`src/rtl/lbm_frame_reader_pkg.sv`:
```
// Shared GPIO link definitions for the host-side frame reader.
// Both ends of the GPIO link take the request-word layout from here.
package lbm_frame_reader_pkg;

  localparam int HOST_TX_BIT = 15;
  localparam int GPIO_IDX_W  = 15;
  localparam int SAMPLE_W    = 16;
  localparam int GPIO_W      = GPIO_IDX_W + 1;
  localparam int RECORD_W    = 3 * SAMPLE_W;

  localparam logic [1:0] ST_IDLE = 2'd0;
  localparam logic [1:0] ST_REQ  = 2'd1;
  localparam logic [1:0] ST_EMIT = 2'd2;
  localparam logic [1:0] ST_DONE = 2'd3;

  // Build a request word from the transmission flag and a pixel index.
  function automatic logic [GPIO_W-1:0] gpio_word(input logic tx,
                                                  input logic [GPIO_IDX_W-1:0] idx);
    return {tx, idx};
  endfunction

endpackage

```
`src/rtl/lbm_frame_reader.sv`:
```
// Host-side GPIO pixel readout initiator: sweeps the pixel index, waits a
// settle time, captures {rho, uy, ux} and emits one record per pixel.
module lbm_frame_reader
  import lbm_frame_reader_pkg::*;
#(
  parameter int NUM_PIXELS = 2500,
  parameter int IDX_W      = 15,
  parameter int SETTLE     = 3
) (
  input  logic                clk,
  input  logic                rst,
  input  logic                start,
  input  logic                abort,
  input  logic                sim_idle,
  input  logic [SAMPLE_W-1:0] gpio_ux,
  input  logic [SAMPLE_W-1:0] gpio_uy,
  input  logic [SAMPLE_W-1:0] gpio_rho,
  output logic [GPIO_W-1:0]   gpio_o,
  output logic                m_valid,
  input  logic                m_ready,
  output logic [RECORD_W-1:0] m_data,
  output logic [IDX_W-1:0]    m_idx,
  output logic                m_last,
  output logic                busy,
  output logic                done,
  output logic [15:0]         frame_count
);

  localparam int CNT_W = (SETTLE > 1) ? $clog2(SETTLE) : 1;
  localparam logic [CNT_W-1:0] CNT_LAST = CNT_W'(SETTLE - 1);
  localparam logic [IDX_W-1:0] IDX_LAST = IDX_W'(NUM_PIXELS - 1);

  logic [1:0]          state_q, state_d;
  logic [IDX_W-1:0]    idx_q, idx_d;
  logic [CNT_W-1:0]    cnt_q, cnt_d;
  logic [GPIO_W-1:0]   gpio_q, gpio_d;
  logic                m_valid_q, m_valid_d;
  logic [RECORD_W-1:0] m_data_q, m_data_d;
  logic [IDX_W-1:0]    m_idx_q, m_idx_d;
  logic                m_last_q, m_last_d;
  logic                done_q, done_d;
  logic [15:0]         frame_count_q, frame_count_d;

  // Next-state logic: abort overrides everything outside IDLE.
  always_comb begin
    state_d       = state_q;
    idx_d         = idx_q;
    cnt_d         = cnt_q;
    gpio_d        = gpio_q;
    m_valid_d     = m_valid_q;
    m_data_d      = m_data_q;
    m_idx_d       = m_idx_q;
    m_last_d      = m_last_q;
    done_d        = 1'b0;
    frame_count_d = frame_count_q;

    if (abort && state_q != ST_IDLE) begin
      state_d   = ST_IDLE;
      gpio_d    = '0;
      m_valid_d = 1'b0;
    end else begin
      case (state_q)
        ST_IDLE: begin
          if (start) begin
            state_d = ST_REQ;
            idx_d   = '0;
            cnt_d   = '0;
            gpio_d  = gpio_word(1'b1, '0);
          end
        end
        ST_REQ: begin
          // A low transmission bit marks a sim_idle gap; the settle count
          // only advances once the request has been re-presented.
          if (!sim_idle) begin
            gpio_d = gpio_word(1'b0, GPIO_IDX_W'(idx_q));
            cnt_d  = '0;
          end else if (!gpio_q[HOST_TX_BIT]) begin
            gpio_d = gpio_word(1'b1, GPIO_IDX_W'(idx_q));
            cnt_d  = '0;
          end else if (cnt_q == CNT_LAST) begin
            m_data_d  = {gpio_rho, gpio_uy, gpio_ux};
            m_idx_d   = idx_q;
            m_last_d  = (idx_q == IDX_LAST);
            m_valid_d = 1'b1;
            state_d   = ST_EMIT;
          end else begin
            cnt_d = cnt_q + 1'b1;
          end
        end
        ST_EMIT: begin
          if (m_valid_q && m_ready) begin
            m_valid_d = 1'b0;
            if (m_last_q) begin
              gpio_d  = '0;
              state_d = ST_DONE;
            end else begin
              idx_d   = idx_q + 1'b1;
              cnt_d   = '0;
              gpio_d  = gpio_word(1'b1, GPIO_IDX_W'(idx_q + 1'b1));
              state_d = ST_REQ;
            end
          end
        end
        ST_DONE: begin
          done_d        = 1'b1;
          frame_count_d = frame_count_q + 16'd1;
          state_d       = ST_IDLE;
        end
        default: state_d = ST_IDLE;
      endcase
    end
  end

  // State and output registers, cleared asynchronously by rst low.
  always_ff @(posedge clk or negedge rst) begin
    if (!rst) begin
      state_q       <= ST_IDLE;
      idx_q         <= '0;
      cnt_q         <= '0;
      gpio_q        <= '0;
      m_valid_q     <= 1'b0;
      m_data_q      <= '0;
      m_idx_q       <= '0;
      m_last_q      <= 1'b0;
      done_q        <= 1'b0;
      frame_count_q <= '0;
    end else begin
      state_q       <= state_d;
      idx_q         <= idx_d;
      cnt_q         <= cnt_d;
      gpio_q        <= gpio_d;
      m_valid_q     <= m_valid_d;
      m_data_q      <= m_data_d;
      m_idx_q       <= m_idx_d;
      m_last_q      <= m_last_d;
      done_q        <= done_d;
      frame_count_q <= frame_count_d;
    end
  end

  assign gpio_o      = gpio_q;
  assign m_valid     = m_valid_q;
  assign m_data      = m_data_q;
  assign m_idx       = m_idx_q;
  assign m_last      = m_last_q;
  assign busy        = (state_q != ST_IDLE);
  assign done        = done_q;
  assign frame_count = frame_count_q;

endmodule

```
`config.mk`:
```
export PLATFORM = asap7
export DESIGN_NAME = lbm_frame_reader
export DESIGN_NICKNAME = d
export VERILOG_FILES = /design/src/rtl/lbm_frame_reader_pkg.sv /design/src/rtl/lbm_frame_reader.sv
export SDC_FILE = /design/constraint.sdc
export NUM_CORES = 1
export LEC_CHECK = 0
export ABC_AREA = 1
export BUFFER_PORTS_ARGS = -buffer_cell BUFx2_ASAP7_75t_R
export CAP_MARGIN = 20
export CELL_PAD_IN_SITES_DETAIL_PLACEMENT = 1
export CELL_PAD_IN_SITES_GLOBAL_PLACEMENT = 2
export CORE_ASPECT_RATIO = 0.6
export CORE_UTILIZATION = 40
export CORNER = TC
export CTS_BUF_LIST = BUFx4_ASAP7_75t_R
export DETAILED_ROUTE_END_ITERATION = 12
export PLACE_DENSITY_LB_ADDON = 0.1
export SLEW_MARGIN = 20
export SYNTH_ARGS = -nofsm -noshare
export SYNTH_HDL_FRONTEND = slang
export SYNTH_SLANG_ARGS = --single-unit
export TNS_END_PERCENT = 5
```
`constraint.sdc`:
```
# times in ps, capacitances in fF
create_clock -name clk -period 515 [get_ports clk]
set_clock_uncertainty 10 [all_clocks]
set_input_delay 25.75 -clock clk [delete_from_list [all_inputs] [get_ports clk]]
set_output_delay 25.75 -clock clk [all_outputs]
set_load 1 [all_outputs]
```
==> run_results.csv, run 1 <==
group,metric,value,unit
status,status,"completed",
global_routing,grt.busiest_layer,"M2",
synth,synthAdderAreaFrac,0,%
finish,layout.nets,1062,
synth,yosysSeqAreaShare,49.84,%
worst_setup_path,crit_arrival,439,ps
job,maxCapViolations,0,
worst_setup_path,cp_slowest_stage_delay,94,ps
sta,final-hold-violation-count,0,
clock_network,cts_setup_buffers,0,
sta,slew_headroom,40.79,%
placed_design,gp_congestion,0.5452,
finish,finalCoreUtilization,53.66,%
floorplanning,initial_core_util,40.82,%
sta,worst_slew_pin_slew,189.5,ps
drt,drt_iter0_markers,133,
synth,synthCells,642,
global_routing,grt.m3_usage,17.69,%
drt,first_pass_iters,3,
synth,syn-mean-instance-area,0.1386,um2
drt,wirelength,2185,um
worst_setup_path,crit_top_cell,"NAND2x1",
synth,synthXorXnorAreaFrac,4.505,%
worst_setup_path,critPathKind,"flop to flop",
pwr,power_density,6955,mW/mm2
worst_setup_path,worst_setup_path_end_kind,"flop",
drt,m4_length,177,um
clock_network,cts_tree,"done",
drt,wl_per_cell,1.977,um
synth,synth-compound-area-share,16.27,%
clock_network,ctsRootBufferMaster,"BUFx4",
synth,synth-simple-area-share,19.38,%
finish,antenna_cells,0,
synth,synth_ff_type,"DFFASRHQNx1",
finish,area_growth,31.44,%
synth,yosys.area.top_type_share,49.84,%
global_routing,grtUsagem2,22.10,%
clock_network,numCtsBuffers,17,
sta,fmax,2.508,GHz
pwr,p_leak,89.94,nW
synth,ys_ff_latch,117,
worst_hold_path,hold_path_class,"input port to flop",
synth,yosysTopAreaCell,"DFFASRHQNx1",
floorplanning,ios,153,
global_routing,grt-ovfl-total,0,
worst_setup_path,path_cells,"INVx2, AND3x2, INVx1, NAND2x1, OR3x1, NAND2x1, OAI21x1",
clock_network,clk_path_buf_depth,2,
clock_network,cts_sinks,117,
sta,timing.setup.tns,0,ps
global_routing,grt_pass1_vias,6767,
worst_setup_path,start_kind,"flop",
worst_setup_path,critPathMaxFanout,16,
finish,drive_gt1_share,34.08,%
sta,finalSetupViolCount,0,
floorplanning,core,218.0,um2
synth,yosys-top-cells-area,"DFFASRHQNx1 (50%), AND3x1 (7.8%), AO21x1 (7.8%)",
drt,num_vias,7066,
floorplanning,num_rows,42,
placed_design,portBuffers,152,
synth,async_flop_share,100.0,%
drt,drc,0,
pwr,vdd_drop_max,0.002317,V
global_routing,grt_pass1_wl,3425,um
clock_network,htree_levels,4,
floorplanning,fp.dieW,21.26,um
global_routing,grt_util_m4,3.367,%
synth,ys_warn_count,1,
drt,m3WireLength,1025,um
worst_setup_path,path_buf_inv,2,
floorplanning,fp.dieH,13.55,um
worst_setup_path,cpMaxStageDelayCell,"DFFASRHQNx1",
drt,wl_m2,899,um
global_routing,grt_start_max_net_pins,118,
sta,drv_slew,0,
worst_setup_path,path_delay_family,"simple AND/OR/NAND/NOR gates",
sta,fin_crit_sh,77.43,%
floorplanning,die_area,288.1,um2
global_routing,grtUsageTotal,9.309,%
synth,synth_comb_area_leader,"simple AND/OR/NAND/NOR gates",
drt,via_per_inst,6.395,
drt,ant_nets,0,
sta,grt_setup_unrepaired,"no",
finish,nFillCells,1620,
placed_design,dp_hpwl,1510,um
clock_network,insertion_delay,74,ps
clock_network,clk_pin_slew_worst_paths,21,ps
synth,synth_cell_types,34,
sta,fin_crit,398.8,ps
worst_setup_path,crit_required,555,ps
finish,instances_no_fill,1105,
placed_design,place_inst,965,
synth,netlist_area,89.00,um2
## worst reg2reg max path, stage by stage, from the launching register on
cell,delay (ps)
DFFASRHQNx1,94
INVx2,35
AND3x2,61
INVx1,23
NAND2x1,18
OR3x1,86
NAND2x1,34
OAI21x1,14
## flip-flops by register name, summed over array words and instances, names as in the netlist, 2 cells and up
name         flops
frame_count     16
m_data          48
cnt_q            2
gpio_o          16
m_idx           15
state_q          2
idx_q           15
## cell usage after synthesis (2+ instances only)
cell           n
NAND3x1        5
BUFx6f         2
OR3x1          7
OAI22x1       13
BUFx3          4
OAI21x1       24
BUFx2         28
AOI22x1        9
NOR2x2         2
DFFASRHQNx1  117
AND3x1        79
NAND2x1       34
AND2x2        11
INVx1        137
AOI21x1        7
INVx2          2
NOR2x1        38
NAND2x2        2
XOR2x2        24
AO21x1        79
AND4x1         2
OA21x2         3
NOR3x1         2
## kinds of logic (layout without fill, tap and decap cells)
logic type,Yosys count,in the layout
other,1,117
buffers and inverters,174,437
AOI/OAI and AO/OA,138,138
xor gates and xnor gates,25,25
DFF,117,117
and+or+nand+nor,187,187
## power breakdown
part	internal (W)	leakage, nW	total (W)	switching, W
logic	0.000141	69.5	0.000350	0.000209
registers	0.000244	17.1	0.000279	0.0000349
clock network	0.0000863	3.30	0.000184	0.0000980
## cells in the final DEF (no fill, tap or decap), types with 2 or more instances in the layout
cell type,synthesis,final
NOR2x1,38,38
NAND2x1,34,34
NOR2x2,2,2
NAND3x1,5,5
AND2x2,11,11
INVx2,2,10
BUFx4,0,24
BUFx3,4,5
BUFx24,0,2
NOR3x1,2,2
OAI22x1,13,13
OA21x2,3,3
OAI21x1,24,24
DFFASRHQNx1,117,117
AOI21x1,7,7
OR3x1,7,7
NAND2x2,2,2
TIEHIx1,1,117
AO21x1,79,79
XOR2x2,24,24
AND3x1,79,79
INVx1,137,136
BUFx2,28,257
AOI22x1,9,9
AND4x1,2,2
INVx3,1,2
## area by class of cell
class	count	area, um2	area share [%]
Sequential cell	117	44.35	37.92
Multi-Input combinational cell	350	35.74	30.55
Timing Repair Buffer	265	20.19	17.26
Inverter	140	6.197	5.297
Tie cell	117	5.118	4.375
Clock buffer	24	2.449	2.094
Tap cell	84	2.449	2.094
Clock inverter	8	0.4811	0.4113
## layer usage
layer,vias to the layer above,share of wire [%]
M5,0,3.8
M6,0,0
M1,2644,-
M4,106,8.1
M2,3936,41
M7,-,0
M3,380,47
## worst paths after layout
| path | from | to | cells after the start | slack, ps |
|---|---|---|---|---|
| max | state_q[1]$_DFFE_PN0P_ | gpio_o[7]$_DFFE_PN0P_ | 7 | 116 |
| min | gpio_uy[8] | m_data[24]$_DFFE_PN0P_ | 5 | 6 |
| max reg2reg | state_q[1]$_DFFE_PN0P_ | gpio_o[7]$_DFFE_PN0P_ | 7 | 116 |
| min reg2reg | m_valid$_DFFE_PN0P_ | m_valid$_DFFE_PN0P_ | 1 | 48 |
| max in group asynchronous | rst | m_data[32]$_DFFE_PN0P_ | 9 | 349 |
| min in group asynchronous | rst | gpio_o[5]$_DFFE_PN0P_ | 7 | 22 |
## stage by stage
stage	instance area [um2]	setup WS, ps	hold WS [ps]	power [W]
finish	117.0	116.2	6.271	0.0008135
global route	117.0	101.9	0.5185	0.0008481
CTS	115.9	115.6	2.977	0.0008149
detailed placement	105.4	120.2	49.61	0.0006170
global placement	105.4	130.3	46.84	0.0006134
floorplan	94.07	191.5	-5.413	0.0005441
## timing repair
action / in CTS / in global routing
hold buffers: 103 / 3
endpoints found under the hold margin: 146 / 15
resized for setup: 0 / 0
Power figures use the tool's default switching activity.
==> inputs of run 2 (changes only) <==
Settings changed: CORE_UTILIZATION 40 to 33.
Clock period 515 ps to 340 ps, I/O delays scaled along.
==> run_results.csv, run 2 (same netlist as run 1, synthesis figures left out) <==
group,metric,value,unit
status,status,"completed",
pwr,p_leak,97.93,nW
clock_network,numCtsBuffers,17,
sta,timing.hold.ws,1.324,ps
job,maxCapViolations,0,
drt,wirelength,2358,um
clock_network,htree_levels,4,
sta,grt_setup_unrepaired,"no",
sta,final-hold-violation-count,0,
global_routing,grt.m3_usage,16.44,%
worst_setup_path,cp_slowest_stage_delay,81,ps
worst_setup_path,crit_required,388,ps
worst_setup_path,worst_setup_path_end_kind,"flop",
sta,fin_crit_sh,97.71,%
worst_setup_path,crit_arrival,381,ps
sta,fin_crit,332.2,ps
global_routing,grt_util_m4,3.074,%
drt,wl_per_cell,2.002,um
clock_network,cts_sinks,117,
drt,num_vias,7270,
finish,drive_gt1_share,38.03,%
global_routing,grt_start_max_net_pins,51,
finish,layout_common_cells,"BUFx2 (309), INVx1 (136), DFFASRHQNx1 (117), TIEHIx1 (117)",
worst_setup_path,critPathKind,"flop to flop",
finish,area_growth,36.50,%
drt,via_per_inst,6.171,
clock_network,cts_tree,"done",
sta,finalSetupViolCount,0,
sta,worst_slew_pin_slew,179.3,ps
clock_network,insertion_delay,76,ps
clock_network,cts_setup_buffers,0,
clock_network,clk_pin_slew_worst_paths,21,ps
floorplanning,core,262.9,um2
worst_hold_path,hold_path_class,"input port to asynchronous set/reset pin",
global_routing,grt-ovfl-total,0,
clock_network,clk_path_buf_depth,2,
pwr,finalPower,0.001254,W
finish,nFillCells,1837,
finish,instances_no_fill,1178,
sta,fmax,3.010,GHz
floorplanning,num_rows,46,
global_routing,grt_pass1_wl,3701,um
floorplanning,die_area,341.5,um2
clock_network,ctsRootBufferMaster,"BUFx4",
sta,slew_headroom,43.96,%
pwr,vdd_drop_max,0.005106,V
drt,drc,0,
global_routing,grt.busiest_layer,"M2",
sta,timing.setup.tns,0,ps
finish,largest_register_ffs,48,
finish,antenna_cells,0,
global_routing,grt_pass1_vias,7384,
pwr,power_density,10320,mW/mm2
worst_setup_path,path_cells,"INVx3, AND3x1, BUFx3, AND3x1, BUFx2, AO21x1",
drt,first_pass_iters,4,
floorplanning,ios,153,
drt,ant_nets,0,
finish,layout.nets,1127,
worst_setup_path,cpMaxStageDelayCell,"DFFASRHQNx1",
drt,drt_iter0_markers,175,
floorplanning,fp.dieW,23.20,um
floorplanning,initial_core_util,33.85,%
placed_design,dp_hpwl,1666,um
finish,layout_commonest_cell,"BUFx2",
placed_design,place_inst,988,
placed_design,gp_congestion,0.5500,
sta,drv_slew,0,
floorplanning,fp.dieH,14.72,um
global_routing,grtUsageTotal,8.588,%
placed_design,portBuffers,152,
global_routing,grtUsagem2,20.12,%
worst_setup_path,start_kind,"flop",
worst_setup_path,crit_top_cell,"AND3x1",
worst_setup_path,critPathMaxFanout,50,
run 2: cell count changes in the layout (fill, tap and decap cells not counted), sizes merged:
cell | previous run | this run
INV | 148 | 153
BUF | 289 | 349
run 2: metal layers:
layer	wire [um]	share of wire, %	vias up
M2	997	42	4031
M3	1091	46	341
M4	164	7.0	124
M6	0	0	0
M5	104	4.4	0
M7	0	0	-
M1	-	-	2774
run 2: where the power goes:
group	internal, W	switching, W
logic	0.000237	0.000326
registers	0.000370	0.0000507
clock network	0.000111	0.000159
run 2: area by class of cell:
class / count / area [um2] / area share (%)
Clock buffer: 19 / 1.939 / 1.596
Tie cell: 117 / 5.118 / 4.213
Timing Repair Buffer: 330 / 24.60 / 20.25
Tap cell: 92 / 2.683 / 2.208
Sequential cell: 117 / 44.35 / 36.51
Inverter: 140 / 6.197 / 5.101
Multi-Input combinational cell: 350 / 35.74 / 29.42
Clock inverter: 13 / 0.8602 / 0.7081
run 2: through the flow:
step | area, um2 | setup slack (ps) | util (%)
3_3_place_gp | 107.2 | 20.56 | 40.76
6_report | 121.5 | 7.782 | 46.21
3_5_place_dp | 107.2 | 15.34 | 40.76
5_1_grt | 121.5 | 1.134 | 46.21
4_1_cts | 121.5 | 11.85 | 46.21
2_1_floorplan | 94.07 | 16.54 | -
run 2: path summary, 6_finish.rpt:
kind | from | end | slack [ps] | cells past startpoint
min reg2reg | m_valid$_DFFE_PN0P_ | m_valid$_DFFE_PN0P_ | 49 | 1
max in group asynchronous | rst | frame_count[8]$_DFFE_PN0P_ | 253 | 5
max | state_q[0]$_DFFE_PN0P_ | m_data[19]$_DFFE_PN0P_ | 8 | 6
min in group clk | abort | state_q[1]$_DFFE_PN0P_ | 7 | 5
max reg2reg | state_q[0]$_DFFE_PN0P_ | m_data[19]$_DFFE_PN0P_ | 8 | 6
min | rst | gpio_o[4]$_DFFE_PN0P_ | 1 | 5
run 2: repair_timing:
| item | 4_1_cts | 5_1_grt |
|---|---|---|
| hold endpoints to repair | 88 | 0 |
| hold buffers | 158 | 0 |
| gates resized for setup | 0 | 0 |
run 2: critical path: cells and delay by family, from the launching register on:
kind / cells / cell delay, ps
AOI/OAI and AO/OA: 1 / 14
buffers and inverters: 3 / 113
DFF: 1 / 81
and+or+nand+nor: 2 / 79
==> inputs of run 3 (changes only) <==
Settings changed: CORE_ASPECT_RATIO 0.6 to 0.7, PLACE_DENSITY set to 0.83, PLACE_DENSITY_LB_ADDON 0.1 to unset.
==> run_results.csv, run 3 (same netlist as run 1, synthesis figures left out) <==
group,metric,value,unit
worst_setup_path,critPathMaxFanout,10,
drt,ant_nets,0,
sta,drv_slew,0,
sta,fmax,3.058,GHz
drt,first_pass_iters,3,
clock_network,htree_levels,4,
global_routing,grt_start_max_net_pins,47,
drt,via_per_inst,6.149,
clock_network,insertion_delay,74,ps
worst_setup_path,worst_setup_path_end_kind,"flop",
finish,stdcell_area,121.7,um2
sta,finalSetupViolCount,0,
global_routing,grtUsageTotal,8.558,%
sta,slew_headroom,34.35,%
drt,num_vias,7293,
clock_network,cts_sinks,117,
floorplanning,fp.dieH,15.74,um
clock_network,clk_path_buf_depth,2,
finish,largest_register_ffs,48,
sta,fin_crit,327.1,ps
job,maxCapViolations,0,
finish,area_growth,36.78,%
sta,worst_slew_pin_slew,210.1,ps
floorplanning,fp.dieW,21.63,um
drt,wirelength,2343,um
drt,drt_iter0_markers,151,
sta,final-hold-violation-count,0,
clock_network,cts_tree,"done",
floorplanning,ios,153,
finish,layout_common_cells,"BUFx2 (308), INVx1 (136), DFFASRHQNx1 (117), TIEHIx1 (117)",
finish,nFillCells,1835,
placed_design,portBuffers,152,
finish,antenna_cells,0,
floorplanning,num_rows,50,
drt,drc,0,
clock_network,clk_pin_slew_worst_paths,24,ps
pwr,power_density,10330,mW/mm2
finish,finalCoreUtilization,46.00,%
worst_setup_path,crit_arrival,373,ps
worst_hold_path,hold_path_class,"input port to asynchronous set/reset pin",
finish,layout.nets,1127,
global_routing,grt_pass1_wl,3656,um
finish,drive_gt1_share,38.03,%
worst_setup_path,start_kind,"flop",
status,status,"completed",
placed_design,gp_congestion,0.5513,
floorplanning,core,264.6,um2
clock_network,numCtsBuffers,17,
sta,grt_setup_unrepaired,"no",
drt,wl_per_cell,1.976,um
sta,timing.hold.ws,5.503,ps
placed_design,place_area,107.4,um2
clock_network,ctsRootBufferMaster,"BUFx4",
sta,fin_crit_sh,96.19,%
worst_setup_path,crit_required,386,ps
floorplanning,initial_core_util,33.63,%
pwr,p_leak,97.89,nW
pwr,vdd_drop_max,0.003453,V
floorplanning,die_area,340.4,um2
worst_setup_path,critPathKind,"flop to flop",
global_routing,grt-ovfl-total,0,
sta,timing.setup.tns,0,ps
finish,layout_commonest_cell,"BUFx2",
clock_network,cts_setup_buffers,0,
global_routing,grt_pass1_vias,6954,
pwr,finalPower,0.001258,W
placed_design,dp_hpwl,1535,um
-- run 3: cell count changes in the layout (fill, tap and decap cells not counted), sizes merged --
cell  previous run  this run
BUF            349       350
INV            153       152
-- run 3: through the flow --
| stage | cells | setup slack (ps) |
|---|---|---|
| 2_1_floorplan | 758 | 16.54 |
| 3_3_place_gp | 997 | 25.81 |
| 3_5_place_dp | 997 | 18.69 |
| 4_1_cts | 1186 | 11.15 |
| 5_1_grt | 1186 | 3.175 |
| 6_report | 1186 | 12.94 |
-- run 3: report_power, final --
group          total, W  switching (W)  leakage (nW)  internal [W]
registers      0.000416      0.0000468          17.1      0.000369
logic          0.000566       0.000330          77.6      0.000236
clock network  0.000275       0.000160          3.18      0.000115
-- run 3: what timing repair did --
item                                    in CTS  in global routing
hold endpoints to repair                    98                  0
hold buffers                               157                  0
endpoints found under the setup margin       0                  1
gates resized for setup                      0                  1
-- run 3: area by class of cell --
| type | count | area [um2] | area share, % |
|---|---|---|---|
| Clock buffer | 20 | 2.041 | 1.677 |
| Clock inverter | 12 | 0.8019 | 0.6588 |
| Inverter | 140 | 6.197 | 5.090 |
| Multi-Input combinational cell | 350 | 35.74 | 29.36 |
| Sequential cell | 117 | 44.35 | 36.44 |
| Tap cell | 100 | 2.916 | 2.396 |
| Tie cell | 117 | 5.118 | 4.204 |
| Timing Repair Buffer | 330 | 24.57 | 20.18 |
-- run 3: routing by layer --
metal | routed length, um | track usage, % | up-vias
M6 | 0 | 0 | 0
M4 | 207 | 3.245 | 91
M3 | 1108 | 16.58 | 354
M5 | 69 | 1.693 | 0
M7 | 0 | 0 | -
M2 | 957 | 20.38 | 4074
M1 | - | - | 2774
-- run 3: path summary, 6_finish.rpt --
path | start | endpoint | slack, ps | cells after the start
setup / recovery | state_q[0]$_DFFE_PN0P_ | frame_count[6]$_DFFE_PN0P_ | 13 | 8
hold / removal | rst | idx_q[14]$_DFFE_PN0P_ | 6 | 5
setup reg to reg | state_q[0]$_DFFE_PN0P_ | frame_count[6]$_DFFE_PN0P_ | 13 | 8
hold reg to reg | m_valid$_DFFE_PN0P_ | m_valid$_DFFE_PN0P_ | 47 | 1
max in group asynchronous | rst | m_data[21]$_DFFE_PN0P_ | 228 | 5
min in group clk | abort | state_q[1]$_DFFE_PN0P_ | 8 | 5
-- run 3: critical path, cell delays in order, from the launching register on --
cell	delay, ps
DFFASRHQNx1	81
INVx3	30
AND3x2	36
INVx1	15
BUFx3	32
OR3x1	40
NOR2x1	19
NAND2x1	12
XOR2x2	33
